--- config.mk ---
export PLATFORM = ihp-sg13g2
export DESIGN_NAME = order_queue_scorer
export DESIGN_NICKNAME = d
export VERILOG_FILES = /design/src/rtl/order_queue_scorer.sv
export SDC_FILE = /design/constraint.sdc
export NUM_CORES = 1
export LEC_CHECK = 0
export ABC_AREA = 1
export BUFFER_PORTS_ARGS = -buffer_cell sg13g2_buf_2
export CAP_MARGIN = 5
export CORE_UTILIZATION = 50
export DETAILED_ROUTE_END_ITERATION = 16
export PLACE_DENSITY = 0.8
export SLEW_MARGIN = 40
export SYNTH_ARGS = -nofsm -noshare
export SYNTH_HDL_FRONTEND = slang
export SYNTH_SLANG_ARGS = --single-unit
--- constraint.sdc ---
create_clock -name clock -period 8.4 [get_ports clock]
set_input_delay 0.42 -clock clock [delete_from_list [all_inputs] [get_ports clock]]
set_output_delay 0.42 -clock clock [all_outputs]
set_load 0.01 [all_outputs]
--- src/rtl/order_queue_scorer.sv ---
// Customer order queue: timed order slots, LFSR-driven spawning, dish matching
// on serving spaces and a saturating score with late penalties.
module order_queue_scorer #(
  parameter int N_SLOTS        = 4,
  parameter int N_SPACES       = 2,
  parameter int DISH_W         = 4,
  parameter int N_DISHES       = 3,
  parameter int TIMER_W        = 5,
  parameter int ORDER_TIME     = 20,
  parameter int FRAMES_PER_SEC = 60,
  parameter int SPAWN_SECS     = 5,
  parameter int POINT_W        = 10,
  parameter int SERVE_POINTS   = 20,
  parameter int EXPIRE_PENALTY = 10
) (
  input  logic                         clock,
  input  logic                         reset,
  input  logic                         vsync,
  input  logic                         timer_go,
  input  logic [N_SPACES*DISH_W-1:0]   check_spaces,
  output logic [N_SPACES-1:0]          clear_spaces,
  output logic [N_SLOTS*DISH_W-1:0]    order_dishes,
  output logic [N_SLOTS-1:0]           order_valid,
  output logic [N_SLOTS*TIMER_W-1:0]   order_times,
  output logic [POINT_W-1:0]           point_total,
  output logic                         expired_pulse
);
  localparam int FR_W = $clog2(FRAMES_PER_SEC + 1);
  localparam int SP_W = $clog2(SPAWN_SECS + 1);
  localparam int SW   = POINT_W + 4;
  localparam logic [FR_W-1:0]      FR_LAST   = FR_W'(FRAMES_PER_SEC - 1);
  localparam logic [SP_W-1:0]      SP_LOAD   = SP_W'(SPAWN_SECS - 1);
  localparam logic signed [SW-1:0] S_SERVE   = SW'(SERVE_POINTS);
  localparam logic signed [SW-1:0] S_PEN     = SW'(EXPIRE_PENALTY);
  localparam logic signed [SW-1:0] S_MAX     = SW'((1 << POINT_W) - 1);
  localparam logic [15:0]          LFSR_SEED = 16'hACE1;

  logic                  vsync_q;
  logic [FR_W-1:0]       frame_q, frame_d;
  logic [SP_W-1:0]       spawn_q, spawn_d;
  logic [15:0]           lfsr_q, lfsr_d;
  logic [N_SLOTS-1:0]    valid_q, valid_d;
  logic [DISH_W-1:0]     dish_q [N_SLOTS];
  logic [DISH_W-1:0]     dish_d [N_SLOTS];
  logic [TIMER_W-1:0]    time_q [N_SLOTS];
  logic [TIMER_W-1:0]    time_d [N_SLOTS];
  logic [N_SPACES-1:0]   clear_q, clear_d;
  logic [POINT_W-1:0]    point_q, point_d;
  logic                  expired_q, expired_d;
  logic                  frame_tick, sec_tick;
  logic [DISH_W-1:0]     new_dish;

  always_comb begin
    frame_tick = vsync & ~vsync_q;
    sec_tick   = 1'b0;
    frame_d    = frame_q;
    if (timer_go && frame_tick) begin
      if (frame_q == FR_LAST) begin
        frame_d  = '0;
        sec_tick = 1'b1;
      end else begin
        frame_d = frame_q + 1'b1;
      end
    end
    lfsr_d   = {lfsr_q[14:0], lfsr_q[15] ^ lfsr_q[13] ^ lfsr_q[12] ^ lfsr_q[10]};
    new_dish = DISH_W'((lfsr_q[7:0] % 8'(N_DISHES)) + 8'd1);
  end

  always_comb begin : slot_update
    logic [N_SLOTS-1:0]    served, expired, spawn_sel;
    logic                  found, any_free;
    logic [DISH_W-1:0]     sd;
    logic signed [SW-1:0]  sum;
    served    = '0;
    expired   = '0;
    spawn_sel = '0;
    found     = 1'b0;
    any_free  = 1'b0;
    sd        = '0;
    valid_d   = valid_q;
    dish_d    = dish_q;
    time_d    = time_q;
    clear_d   = '0;
    spawn_d   = spawn_q;
    sum       = SW'(point_q);

    // A space whose clear pulse is still high holds the dish just consumed.
    if (timer_go) begin
      for (int unsigned s = 0; s < N_SPACES; s++) begin
        sd    = check_spaces[s*DISH_W +: DISH_W];
        found = 1'b0;
        if (sd != '0 && !clear_q[s]) begin
          for (int unsigned k = 0; k < N_SLOTS; k++) begin
            if (!found && valid_q[k] && !served[k] && dish_q[k] == sd) begin
              served[k] = 1'b1;
              found     = 1'b1;
            end
          end
        end
        clear_d[s] = found;
      end
    end

    for (int unsigned k = 0; k < N_SLOTS; k++) begin
      if (sec_tick && valid_q[k]) begin
        if (time_q[k] == TIMER_W'(1)) expired[k] = !served[k];
        else                          time_d[k]  = time_q[k] - 1'b1;
      end
      if (served[k] || expired[k]) begin
        valid_d[k] = 1'b0;
        dish_d[k]  = '0;
        time_d[k]  = '0;
      end
      if (served[k])  sum = sum + S_SERVE;
      if (expired[k]) sum = sum - S_PEN;
      if (!valid_q[k] && !any_free) begin
        any_free     = 1'b1;
        spawn_sel[k] = 1'b1;
      end
    end

    // Free-slot choice uses pre-cycle validity, so slots freed now wait a tick.
    if (sec_tick) begin
      if (spawn_q == '0) begin
        if (any_free) begin
          spawn_d = SP_LOAD;
          for (int unsigned k = 0; k < N_SLOTS; k++) begin
            if (spawn_sel[k]) begin
              valid_d[k] = 1'b1;
              dish_d[k]  = new_dish;
              time_d[k]  = TIMER_W'(ORDER_TIME);
            end
          end
        end
      end else begin
        spawn_d = spawn_q - 1'b1;
      end
    end

    if (sum[SW-1])       point_d = '0;
    else if (sum > S_MAX) point_d = '1;
    else                 point_d = sum[POINT_W-1:0];
    expired_d = |expired;
  end

  always_ff @(posedge clock) begin
    if (reset) begin
      vsync_q   <= 1'b0;
      frame_q   <= '0;
      spawn_q   <= '0;
      lfsr_q    <= LFSR_SEED;
      valid_q   <= '0;
      dish_q    <= '{default: '0};
      time_q    <= '{default: '0};
      clear_q   <= '0;
      point_q   <= '0;
      expired_q <= 1'b0;
    end else begin
      vsync_q   <= vsync;
      frame_q   <= frame_d;
      spawn_q   <= spawn_d;
      lfsr_q    <= lfsr_d;
      valid_q   <= valid_d;
      dish_q    <= dish_d;
      time_q    <= time_d;
      clear_q   <= clear_d;
      point_q   <= point_d;
      expired_q <= expired_d;
    end
  end

  always_comb begin
    order_dishes = '0;
    order_times  = '0;
    for (int unsigned k = 0; k < N_SLOTS; k++) begin
      order_dishes[k*DISH_W +: DISH_W]   = dish_q[k];
      order_times[k*TIMER_W +: TIMER_W]  = time_q[k];
    end
  end

  assign order_valid   = valid_q;
  assign clear_spaces  = clear_q;
  assign point_total   = point_q;
  assign expired_pulse = expired_q;

endmodule

== Word-level counts from Yosys, hierarchy flattened ==
Cells that the tools add are included.
Cells by class
  add/sub/neg operators: 15
  order comparisons: 1
  mux-type cells: 101
  reduce and logical (&&, ||, !) cells: 61
  divide/modulo/power cells: 1
  equality and inequality tests: 14
  bitwise gates (word level): 8
Operators by type and width (count)
  $mux 14: 7
  $mux 5: 16
  $mux 20: 3
  $mux 4: 15
  $sub 14x5->14 const B: 4
  $mux 1: 52
  $mux 16: 3
  $add 14x6->14 const B: 3
  $eq 4x4->1: 8
  $logic_and 1x1->1: 28
  $logic_not 1->1: 21
  $eq 5x1->1 const B: 4
  $sub 5x1->5 const B: 4
  $gt 14x11->1 const B: 1
  $add 10x5->11 const B: 1
  $mux 11: 1
  $mux 10: 1
  $mod 8x2->8 const B: 1
  $reduce_bool 4->1: 2
  $add 6x1->6 const B: 1
  $eq 6x6->1 const B: 1
  $mux 3: 2
  $mux 6: 1
  $reduce_or 3->1: 2
  11 further kinds: 19
Storage, ports and cells
  register bits: 79
  word-level logic and storage cells: 218
  input bits: 12
  output and inout bits: 53

== Depth between registers and ports, before layout ==
Gate-level depths: netlist of the first run.
  depth after elaboration: 68
  depth in mapped cells: 37
  mapped depth without buffers: 37

== Worst setup path after synthesis of the first run ==
Ideal clock, no wire load.
  path type: input-to-reg
  start: input port timer_go
  end: register point_q[0], in the netlist point_total[0]
  setup slack: 5138 ps
  stages: 24
  setup time: 119 ps
  buffers on the path: 2
  arrival: 3143 ps
  required time: 8281 ps
  cells stage by stage: buf_16 -> nand3b_1 -> inv_2 -> and3_1 -> buf_8 -> nand2_2 -> nor2b_2 -> nand4_1 -> nand2_2 -> nand3_1 -> xnor2_1 -> nand3_1 -> xnor2_1 -> nor2b_1 -> nand2_1 -> xnor2_1 -> nand3_1 -> xnor2_1 -> xnor2_1 -> nand2_1 -> nand3_1 -> nor2_2 -> nor2b_1 -> nor2_2
On the way
  longest elaborated chain between the ends: 19
  elaborated cells on any way between the ends: 37
  classes of those cells: add/sub: 7; order compare: 1; mux: 19; reduce/logical: 10
RTL lines
  start, declared: RTL line 19  | input logic timer_go,
  parallel branches: the longest is 16 deep, another holds $sub 14x5->14
  $mux 14 *: RTL line 115  | if (expired[k]) sum = sum - S_PEN;
  $gt 14x11->1: RTL line 141  | else if (sum > S_MAX) point_d = '1;
  $mux 10: RTL line 141
  end signal, assigned: RTL line 167  | point_q <= point_d;
  end, declared: RTL line 48  | logic [POINT_W-1:0] point_q, point_d;
Mark *: on every way between the ends.
A chain may end at the register's enable or synchronous reset.

== Final worst setup path of the first run ==
  start: input port vsync
  end: register point_q[6], in the netlist point_total[6]
On the way
  longest elaborated chain between the ends: 20
  elaborated cells on any way between the ends: 27
  classes of those cells: add/sub: 6; order compare: 1; mux: 13; bitwise: 1; reduce/logical: 6
RTL lines
  start, declared: RTL line 18  | input logic vsync,
  $and 1x1->1 *: RTL line 54  | frame_tick = vsync & ~vsync_q;
  $logic_and 1x1->1 *: RTL line 57  | if (timer_go && frame_tick) begin
  $mux 1 *: RTL line 57
  $logic_and 1x1->1: RTL line 105  | if (sec_tick && valid_q[k]) begin
  $mux 1: RTL line 105
  $mux 14: RTL line 115
  $add 14x6->14: RTL line 114  | if (served[k]) sum = sum + S_SERVE;
  $mux 14: RTL line 114
  [... 4 more ...]
  $sub 14x5->14: RTL line 115
  $mux 14: RTL line 115
  $add 14x6->14: RTL line 114
  $mux 14: RTL line 114
  $sub 14x5->14: RTL line 115
  $mux 14 *: RTL line 115
  $gt 14x11->1: RTL line 141
  $mux 10: RTL line 141
Mark *: on every way between the ends. The rest lies on a longest branch, timed or not.

==> impl_metrics.tcl, run 1 <==
set metrics [dict create \
    final_common_cell "nand2_1" \
    cp.required_ns 8.58 \
    dpl.cell_count 962 \
    final_max_slew_viol_count 0 \
    clock_path_buffers 2 \
    n_antenna_cell 0 \
    hold_viol 0 \
    start_util_pct 50.7 \
    grt_antenna_before_repair 0 \
    drv_fanout 1 \
    clkTransAtPathRegs_ns 0.03 \
    drtIter0Drc 228 \
    vdd_drop_max_mv 1.54 \
    avgSynthCellArea_um2 12.8 \
    power.total_mw 0.961 \
    seq_area_um2 3870 \
    cts_made_buffers 17 \
    postCtsSetupBuffers 0 \
    vias_per_cell 5.42 \
    place.gp.congestion 0.487 \
    cts_tree "built" \
    tap_cells 0 \
    rsz0062_at_grt "false" \
    ant_nets 0 \
    place_area_um2 11600 \
    period_needed_ns 3.68 \
    pre_cts_ws_ns 4.48 \
    ys_ff_latch 79 \
    yosys.area.top_type_share_pct 36.6 \
    crit_type "in -> reg" \
    place_hpwl_mm 16.1 \
    end_kind "flip-flop" \
    setup_violations 0 \
    drc 0 \
    worst_slack_ns 4.72 \
    synthCells 826 \
    grt_max_degree 17 \
    cts_resized 0 \
    synth_top_cell_by_area "dfrbpq_1" \
    layoutNonFillerInstCount 980 \
    die_area_um2 32500 \
    dr.pass1.iters 4 \
    clock-sinks 79 \
    final_nets 993 \
    drive_above_1_share_pct 12.3 \
    ys.warnings.count 1 \
    r2r_setup_slack_ns 4.75 \
    crit_path_start_kind "input pin" \
    cts_max_level 4 \
    crit_arrival_ns 3.86 \
    relSlewSlack_pct 85.3 \
    wire_per_inst_um 20.0 \
    tightestPinTransition_ns 0.368 \
    cts_hold_buffers 0 \
    synthFlopType "dfrbpq_1" \
    power.leakage_nw 582 \
    final_cell_mix "155 x nand2_1, 102 x inv_1, 90 x nor2_1, 79 x dfrbpq_1, 79 x tiehi" \
    syn-cell-area_um2 10600 \
    die_h_um 180 \
    setup_tns_ns 0 \
    grt.overflow.total 0 \
    numPortBuffers 64 \
    pin_count 65 \
    violations "fanout limit" \
    hold_path_class "reg -> reg" \
    outcome "finished, violations left" \
    routed_wl_mm 19.6 \
    die_x_um 180 \
    grt_first_pass_wirelength_mm 32.6 \
    rows 38 \
    ys_seq_area_share_pct 36.6 \
    multiInputGateArea_um2 5910 \
    fin_skew_ns 0.00631 \
    fin_area_um2 12300 \
    grt_use_total_pct 8.44 \
    ys_top_cells_by_area "dfrbpq_1 37%, nand2_1 11%, xnor2_1 8.5%, nor2_1 6.2%, inv_1 5.2%" \
    finalCritPeriodShare_pct 43.8 \
    via_count 5311 \
    synth_cell_type_count 32 \
    clock_latency_ns 0.30 \
    core_um2 20800 \
    areaGrowthSynthToFinish_pct 16.8 \
    maxCapViolCount 0 \
    clock.fmax_mhz 272 \
    cts_root_buffer "buf_8" \
    cp_max_fo 7 \
    fillCellCount 1187 \
    grt_pass1_vias 5398 \
    cellPowerDensity_nw_per_um2 77.9 \
]
## cell type report
cell class | count | area share, %
multi-input combinational | 625 | 47.9
clock inverter | 1 | 0.0441
inverter | 104 | 4.63
tie | 79 | 4.65
timing repair buffer | 75 | 5.35
sequential | 79 | 31.4
clock buffer | 17 | 6.07
## kinds of logic after synthesis
group | share of synthesized area (%)
xor gates and xnor gates | 12.4
DFF | 36.6
other | 0.0687
AOI/OAI and AO/OA | 8.33
and+or+nand+nor | 35.2
buffers and inverters | 7.37
## where the power goes
group | internal [mW] | switching, mW
clock | 0.285 | 0.118
sequential | 0.515 | 0.00258
combinational | 0.0138 | 0.0265
total | 0.813 | 0.147
## layer usage
metal	up-vias	part of all wire [%]	global-route usage, %	wire length, µm
Metal1	2915	-	-	-
Metal2	2304	53	21.0	10400
Metal4	6	2.0	0	383
Metal5	-	0.41	0	81
Metal3	86	44	13.6	8710
## Yosys cell counts (3+ instances only)
| master | n |
|---|---|
| a21o_1 | 4 |
| a21oi_1 | 44 |
| a22oi_1 | 6 |
| and2_1 | 6 |
| buf_1 | 8 |
| buf_2 | 4 |
| buf_4 | 3 |
| dfrbpq_1 | 79 |
| inv_1 | 101 |
| inv_2 | 3 |
| nand2_1 | 155 |
| nand2_2 | 19 |
| nand2b_1 | 15 |
| nand3_1 | 52 |
| nand3b_1 | 12 |
| nand4_1 | 8 |
| nor2_1 | 90 |
| nor2_2 | 15 |
| nor2b_1 | 30 |
| nor3_1 | 27 |
| nor4_1 | 8 |
| o21ai_1 | 37 |
| xnor2_1 | 62 |
| xor2_1 | 28 |
## critical path, stage by stage
cell and delay, ns:
buf_2 0.07, nand3b_1 0.15, inv_2 0.06, and3_1 0.21, nand2_2 0.11, nor2b_2 0.11, nand4_1 0.28, nand2_2 0.10
nand3_1 0.17, xnor2_1 0.20, xor2_1 0.22, xnor2_1 0.21, nand3_1 0.23, nor2b_2 0.14, xnor2_1 0.17, nand2_2 0.10
nand2_1 0.07, xnor2_1 0.14, nor2_2 0.10, nand2_1 0.06, o21ai_1 0.23, buf_1 0.23, nor2_2 0.07
## registers in the layout, indices dropped and copies added (netlist names), 2 cells and up
| name | cells |
|---|---|
| order_times | 20 |
| lfsr_q | 16 |
| order_dishes | 16 |
| point_total | 10 |
| frame_q | 6 |
| order_valid | 4 |
| spawn_q | 3 |
| clear_spaces | 2 |
## path summary, 6_finish.rpt
path | start | end | cells after the start
worst max-delay path | vsync | point_total[6] | 23
worst min-delay path | lfsr_q[11] | lfsr_q[12] | 1
worst max register to register | vsync_q | point_total[6] | 22
worst min register to register | lfsr_q[11] | lfsr_q[12] | 1
## metrics by stage
stage                     utilization [%]  hold WS, ns
after global placement               55.6        0.252
after detailed placement             55.6        0.258
after floorplan                         -        0.246
after global routing                 59.2        0.245
after CTS                            59.2        0.245
final                                59.2        0.266
(Power assumes the default switching activity.)
==> run 2: changes to the inputs <==
clock period = 3.8 ns   (was 8.4 ns; I/O delays follow)
==> impl_metrics.tcl, run 2 (synthesis gave the netlist of run 1 again) <==
set metrics [dict create \
    tightestPinTransition_ns 0.366 \
    grt_antenna_before_repair 0 \
    clock-sinks 79 \
    areaGrowthSynthToFinish_pct 17.8 \
    routed_wl_mm 20.8 \
    setup_violations 0 \
    grt_pass1_vias 5369 \
    wire_per_inst_um 21.0 \
    clock.fmax_mhz 288 \
    hold_viol 0 \
    drive_above_1_share_pct 12.9 \
    final_cell_mix "154 x nand2_1, 102 x inv_1, 90 x nor2_1, 79 x dfrbpq_1, 79 x tiehi" \
    vias_per_cell 5.48 \
    cts_root_buffer "buf_8" \
    n_antenna_cell 0 \
    cp.required_ns 3.98 \
    final_common_cell "nand2_1" \
    finalCritPeriodShare_pct 91.4 \
    final_nets 1005 \
    grt_use_total_pct 8.56 \
    numPortBuffers 64 \
    holdCritStartpoint "reset" \
    cellPowerDensity_nw_per_um2 172 \
    core_um2 20800 \
    timing.rr.start "order_valid[0]" \
    final_max_slew_viol_count 0 \
    outcome "finished, violations left" \
    power.leakage_nw 579 \
    cts_made_buffers 17 \
    clkTransAtPathRegs_ns 0.03 \
    grt_first_pass_wirelength_mm 33.1 \
    place_area_um2 11600 \
    relSlewSlack_pct 85.4 \
    crit_arrival_ns 3.65 \
    rows 38 \
    cts_max_level 4 \
    place.gp.congestion 0.489 \
    largest_register_ffs 20 \
    dr.pass1.iters 4 \
    tap_cells 0 \
    setup_tns_ns 0 \
    cp_max_fo 8 \
    die_h_um 180 \
    period_needed_ns 3.47 \
    cp-startpoint "order_valid[0]" \
    clock_path_buffers 2 \
    die_x_um 180 \
    maxCapViolCount 0 \
    grt_max_degree 17 \
    vdd_drop_max_mv 4.96 \
    hold_path_class "in -> reg" \
    die_area_um2 32500 \
    fin_area_um2 12400 \
    crit_path_start_kind "flip-flop" \
    crit_type "reg -> reg" \
    clock_latency_ns 0.29 \
    cts_tree "built" \
    start_util_pct 50.7 \
    end_kind "flip-flop" \
    via_count 5437 \
    drv_fanout 1 \
    place_hpwl_mm 16.6 \
    pin_count 65 \
    violations "fanout limit" \
    drc 0 \
    ant_nets 0 \
    drtIter0Drc 295 \
    fin_skew_ns 0.00555 \
    grt.overflow.total 0 \
]
==> run 2: cell count changes in the layout (fill, tap and decap cells not counted) <==
cell / change
buf_1: +6
nand2_1: -1
nand2_2: +1
buf_4: +1
buf_2: +5
==> run 2: area by class of cell <==
class	count	area, µm²
tie cells	79	573
flip-flops and latches	79	3870
multi-input cells	625	5910
repair buffers	87	764
fillers	1187	8380
clock buffers	17	749
clock inverters	1	5.44
inverters	104	572
==> run 2: path summary, 6_finish.rpt <==
check | to | slack, ns | cells past startpoint
setup / recovery | point_total[8] | 0.33 | 23
hold / removal | order_times[4] | 0.04 | 2
setup reg to reg | point_total[8] | 0.33 | 23
hold reg to reg | lfsr_q[9] | 0.26 | 1
==> run 2: what timing repair did <==
action                                  in CTS  in global routing
setup buffers                                0                 10
resized for setup                            0                  3
hold endpoints to repair                     0                  0
endpoints found under the setup margin       0                 10
hold buffers                                 0                  0
==> run 2: layer usage <==
layer | GRT usage, % | wire length [µm] | part of all wire (%) | vias to the layer above
Metal1 | - | - | - | 2938
Metal2 | 21.6 | 11200 | 54 | 2388
Metal3 | 13.6 | 9080 | 44 | 107
Metal4 | 0 | 482 | 2.3 | 4
Metal5 | 0 | 14 | 0.067 | -
==> run 2: worst max-delay path: stages, from the launching register on <==
cell and delay, ns:
dfrbpq_1 0.31, nand3_1 0.13, nor2_1 0.12, nand3_1 0.17
a21oi_2 0.20, nand2_1 0.10, xnor2_1 0.16, nand3_1 0.21
xnor2_1 0.19, nand3_1 0.16, nor2_1 0.16, xnor2_1 0.19
nand2_1 0.14, xnor2_1 0.14, buf_2 0.13, xnor2_1 0.16
nand2_1 0.09, nand2_1 0.05, nand2_2 0.10, nand2_2 0.07
nand2_1 0.06, o21ai_1 0.11, buf_2 0.15, nor2_1 0.06
==> run 2: power by group <==
group | switching, mW | internal [mW]
combinational | 0.0608 | 0.0309
sequential | 0.00580 | 1.14
clock | 0.276 | 0.630
total | 0.343 | 1.80
==> run 2: per-stage QoR <==
stage | setup slack (ns) | power (mW) | cells | util [%] | hold WS, ns
2_1_floorplan | 0.768 | 1.22 | 904 | - | 0.246
3_3_place_gp | 0.312 | 1.24 | 964 | 55.7 | 0.254
3_5_place_dp | 0.126 | 1.24 | 964 | 55.7 | 0.259
4_1_cts | 0.253 | 2.15 | 982 | 59.3 | 0.0167
5_1_grt | -0.00576 | 2.20 | 992 | 59.8 | 0.0129
6_report | 0.327 | 2.14 | 992 | 59.8 | 0.0406
==> run 3: changes to the inputs <==
CORE_MARGIN = 25   (was unset)
==> impl_metrics.tcl, run 3 (synthesis gave the netlist of run 1 again) <==
set metrics [dict create \
    dr.pass1.iters 4 \
    cts_max_level 4 \
    drtIter0Drc 411 \
    final_common_cell "nand2_1" \
    finalCritPeriodShare_pct 90.4 \
    end_kind "flip-flop" \
    wire_per_inst_um 21.2 \
    start_util_pct 50.9 \
    outcome "finished, violations left" \
    setup_violations 0 \
    n_antenna_cell 0 \
    numPortBuffers 64 \
    areaGrowthSynthToFinish_pct 17.7 \
    violations "fanout limit" \
    hold_viol 0 \
    pin_count 65 \
    grt_pass1_vias 5448 \
    dpl.cell_count 963 \
    tightestPinTransition_ns 0.338 \
    critPathSlowestCell "dfrbpq_1" \
    cp.required_ns 3.98 \
    grt_antenna_before_repair 0 \
    cellPowerDensity_nw_per_um2 172 \
    ant_nets 0 \
    grt_max_degree 17 \
    crit_type "reg -> reg" \
    routed_wl_mm 20.9 \
    clkTransAtPathRegs_ns 0.03 \
    critical_path.top_delay_family "simple AND/OR/NAND/NOR gates" \
    relSlewSlack_pct 86.5 \
    cts_root_buffer "buf_8" \
    power.leakage_nw 579 \
    rows 38 \
    grt.overflow.total 0 \
    vdd_drop_max_mv 6.48 \
    fillCellCount 1165 \
    tap_cells 0 \
    path_buf_inv 3 \
    die_h_um 195 \
    core_um2 20800 \
    final_nets 1002 \
    cts_made_buffers 17 \
    final_max_slew_viol_count 0 \
    clock_latency_ns 0.30 \
    crit_path_start_kind "flip-flop" \
    vias_per_cell 5.49 \
    hold_path_class "in -> reg" \
    fin_skew_ns 0.00552 \
    grt_use_total_pct 7.44 \
    die_area_um2 38200 \
    clock.fmax_mhz 291 \
    largest_register_ffs 20 \
    worst_slack_ns 0.366 \
    die_x_um 195 \
    layoutNonFillerInstCount 989 \
    maxCapViolCount 0 \
    place.gp.congestion 0.489 \
    grt_first_pass_wirelength_mm 33.5 \
    cp_max_fo 8 \
    drive_above_1_share_pct 12.8 \
    place_hpwl_mm 16.9 \
    slowest_delay_ns 0.20 \
    crit_arrival_ns 3.61 \
    final_cell_mix "155 x nand2_1, 102 x inv_1, 90 x nor2_1, 79 x dfrbpq_1, 79 x tiehi" \
    clock-sinks 79 \
    drv_fanout 1 \
    postLayoutCoreUtil_pct 59.9 \
    clock_path_buffers 2 \
    via_count 5426 \
    period_needed_ns 3.43 \
    pre_cts_ws_ns 0.168 \
    cts_tree "built" \
    drc 0 \
]
==> run 3: cell types whose count changed in the layout (fill, tap and decap cells not counted), sizes merged <==
cell  before  now
buf      104  101
==> run 3: worst reg2reg max path, stage delays in order (launching register included) <==
cell and delay (ns):
dfrbpq_1 0.20, inv_1 0.07, nor2_1 0.04, nor2_1 0.06
nor2b_1 0.12, nand3_1 0.11, buf_4 0.11, a21oi_2 0.15
nand2_1 0.10, xnor2_1 0.16, nand3_1 0.18, xnor2_1 0.20
nand3_1 0.16, nor2_1 0.15, xnor2_1 0.19, nand2_1 0.14
xnor2_1 0.19, nand3_1 0.14, buf_4 0.12, xnor2_1 0.15
nand2_1 0.07, nand2_1 0.06, nand2_1 0.04, nand3_1 0.10
nor2_2 0.16, nor2b_1 0.08, nor2_2 0.06
==> run 3: metrics by stage <==
step / instance area (µm²) / TNS [ns] / power, mW / hold WS (ns)
global placement: 11600 / 0 / 1.24 / 0.248
detailed placement: 11600 / 0 / 1.24 / 0.251
floorplan: 11100 / 0 / 1.22 / 0.246
CTS: 12300 / 0 / 2.14 / 0.0292
global route: 12400 / -0.156 / 2.19 / 0.0174
finish: 12400 / 0 / 2.13 / 0.0400
==> run 3: path summary, 6_finish.rpt <==
path,from,endpoint,slack (ns),cells after the start
worst max register to register,order_dishes[0],point_total[7],0.37,26
worst min register to register,lfsr_q[11],lfsr_q[12],0.26,1
worst max-delay path,order_dishes[0],point_total[7],0.37,26
worst min-delay path,reset,order_times[4],0.04,2
==> run 3: area by class of cell <==
class / instances / area [µm²] / area share, %
Clock buffer: 17 / 749 / 6.03
Clock inverter: 1 / 5.44 / 0.0438
Inverter: 104 / 572 / 4.60
Multi-Input combinational cell: 625 / 5910 / 47.5
Sequential cell: 79 / 3870 / 31.1
Tie cell: 79 / 573 / 4.61
Timing Repair Buffer: 84 / 758 / 6.10
==> run 3: report_power, final <==
group          internal (mW)  switching [mW]  total, mW
Clock                  0.630           0.270      0.900
Sequential              1.14         0.00538       1.14
Combinational         0.0308          0.0605     0.0913
Total                   1.80           0.336       2.13
==> run 3: timing repair <==
action | CTS | global route
setup buffers | 0 | 8
resized for setup | 0 | 1
hold buffers | 0 | 0
setup endpoints to repair | 0 | 10
==> run 3: metal layers <==
metal   wire length [µm]  track usage [%]  vias to the layer above
Metal1                 -                -                     2936
Metal3              9190             12.2                      113
Metal4               729                0                        2
Metal2             11000             18.2                     2375
Metal5                48                0                        -
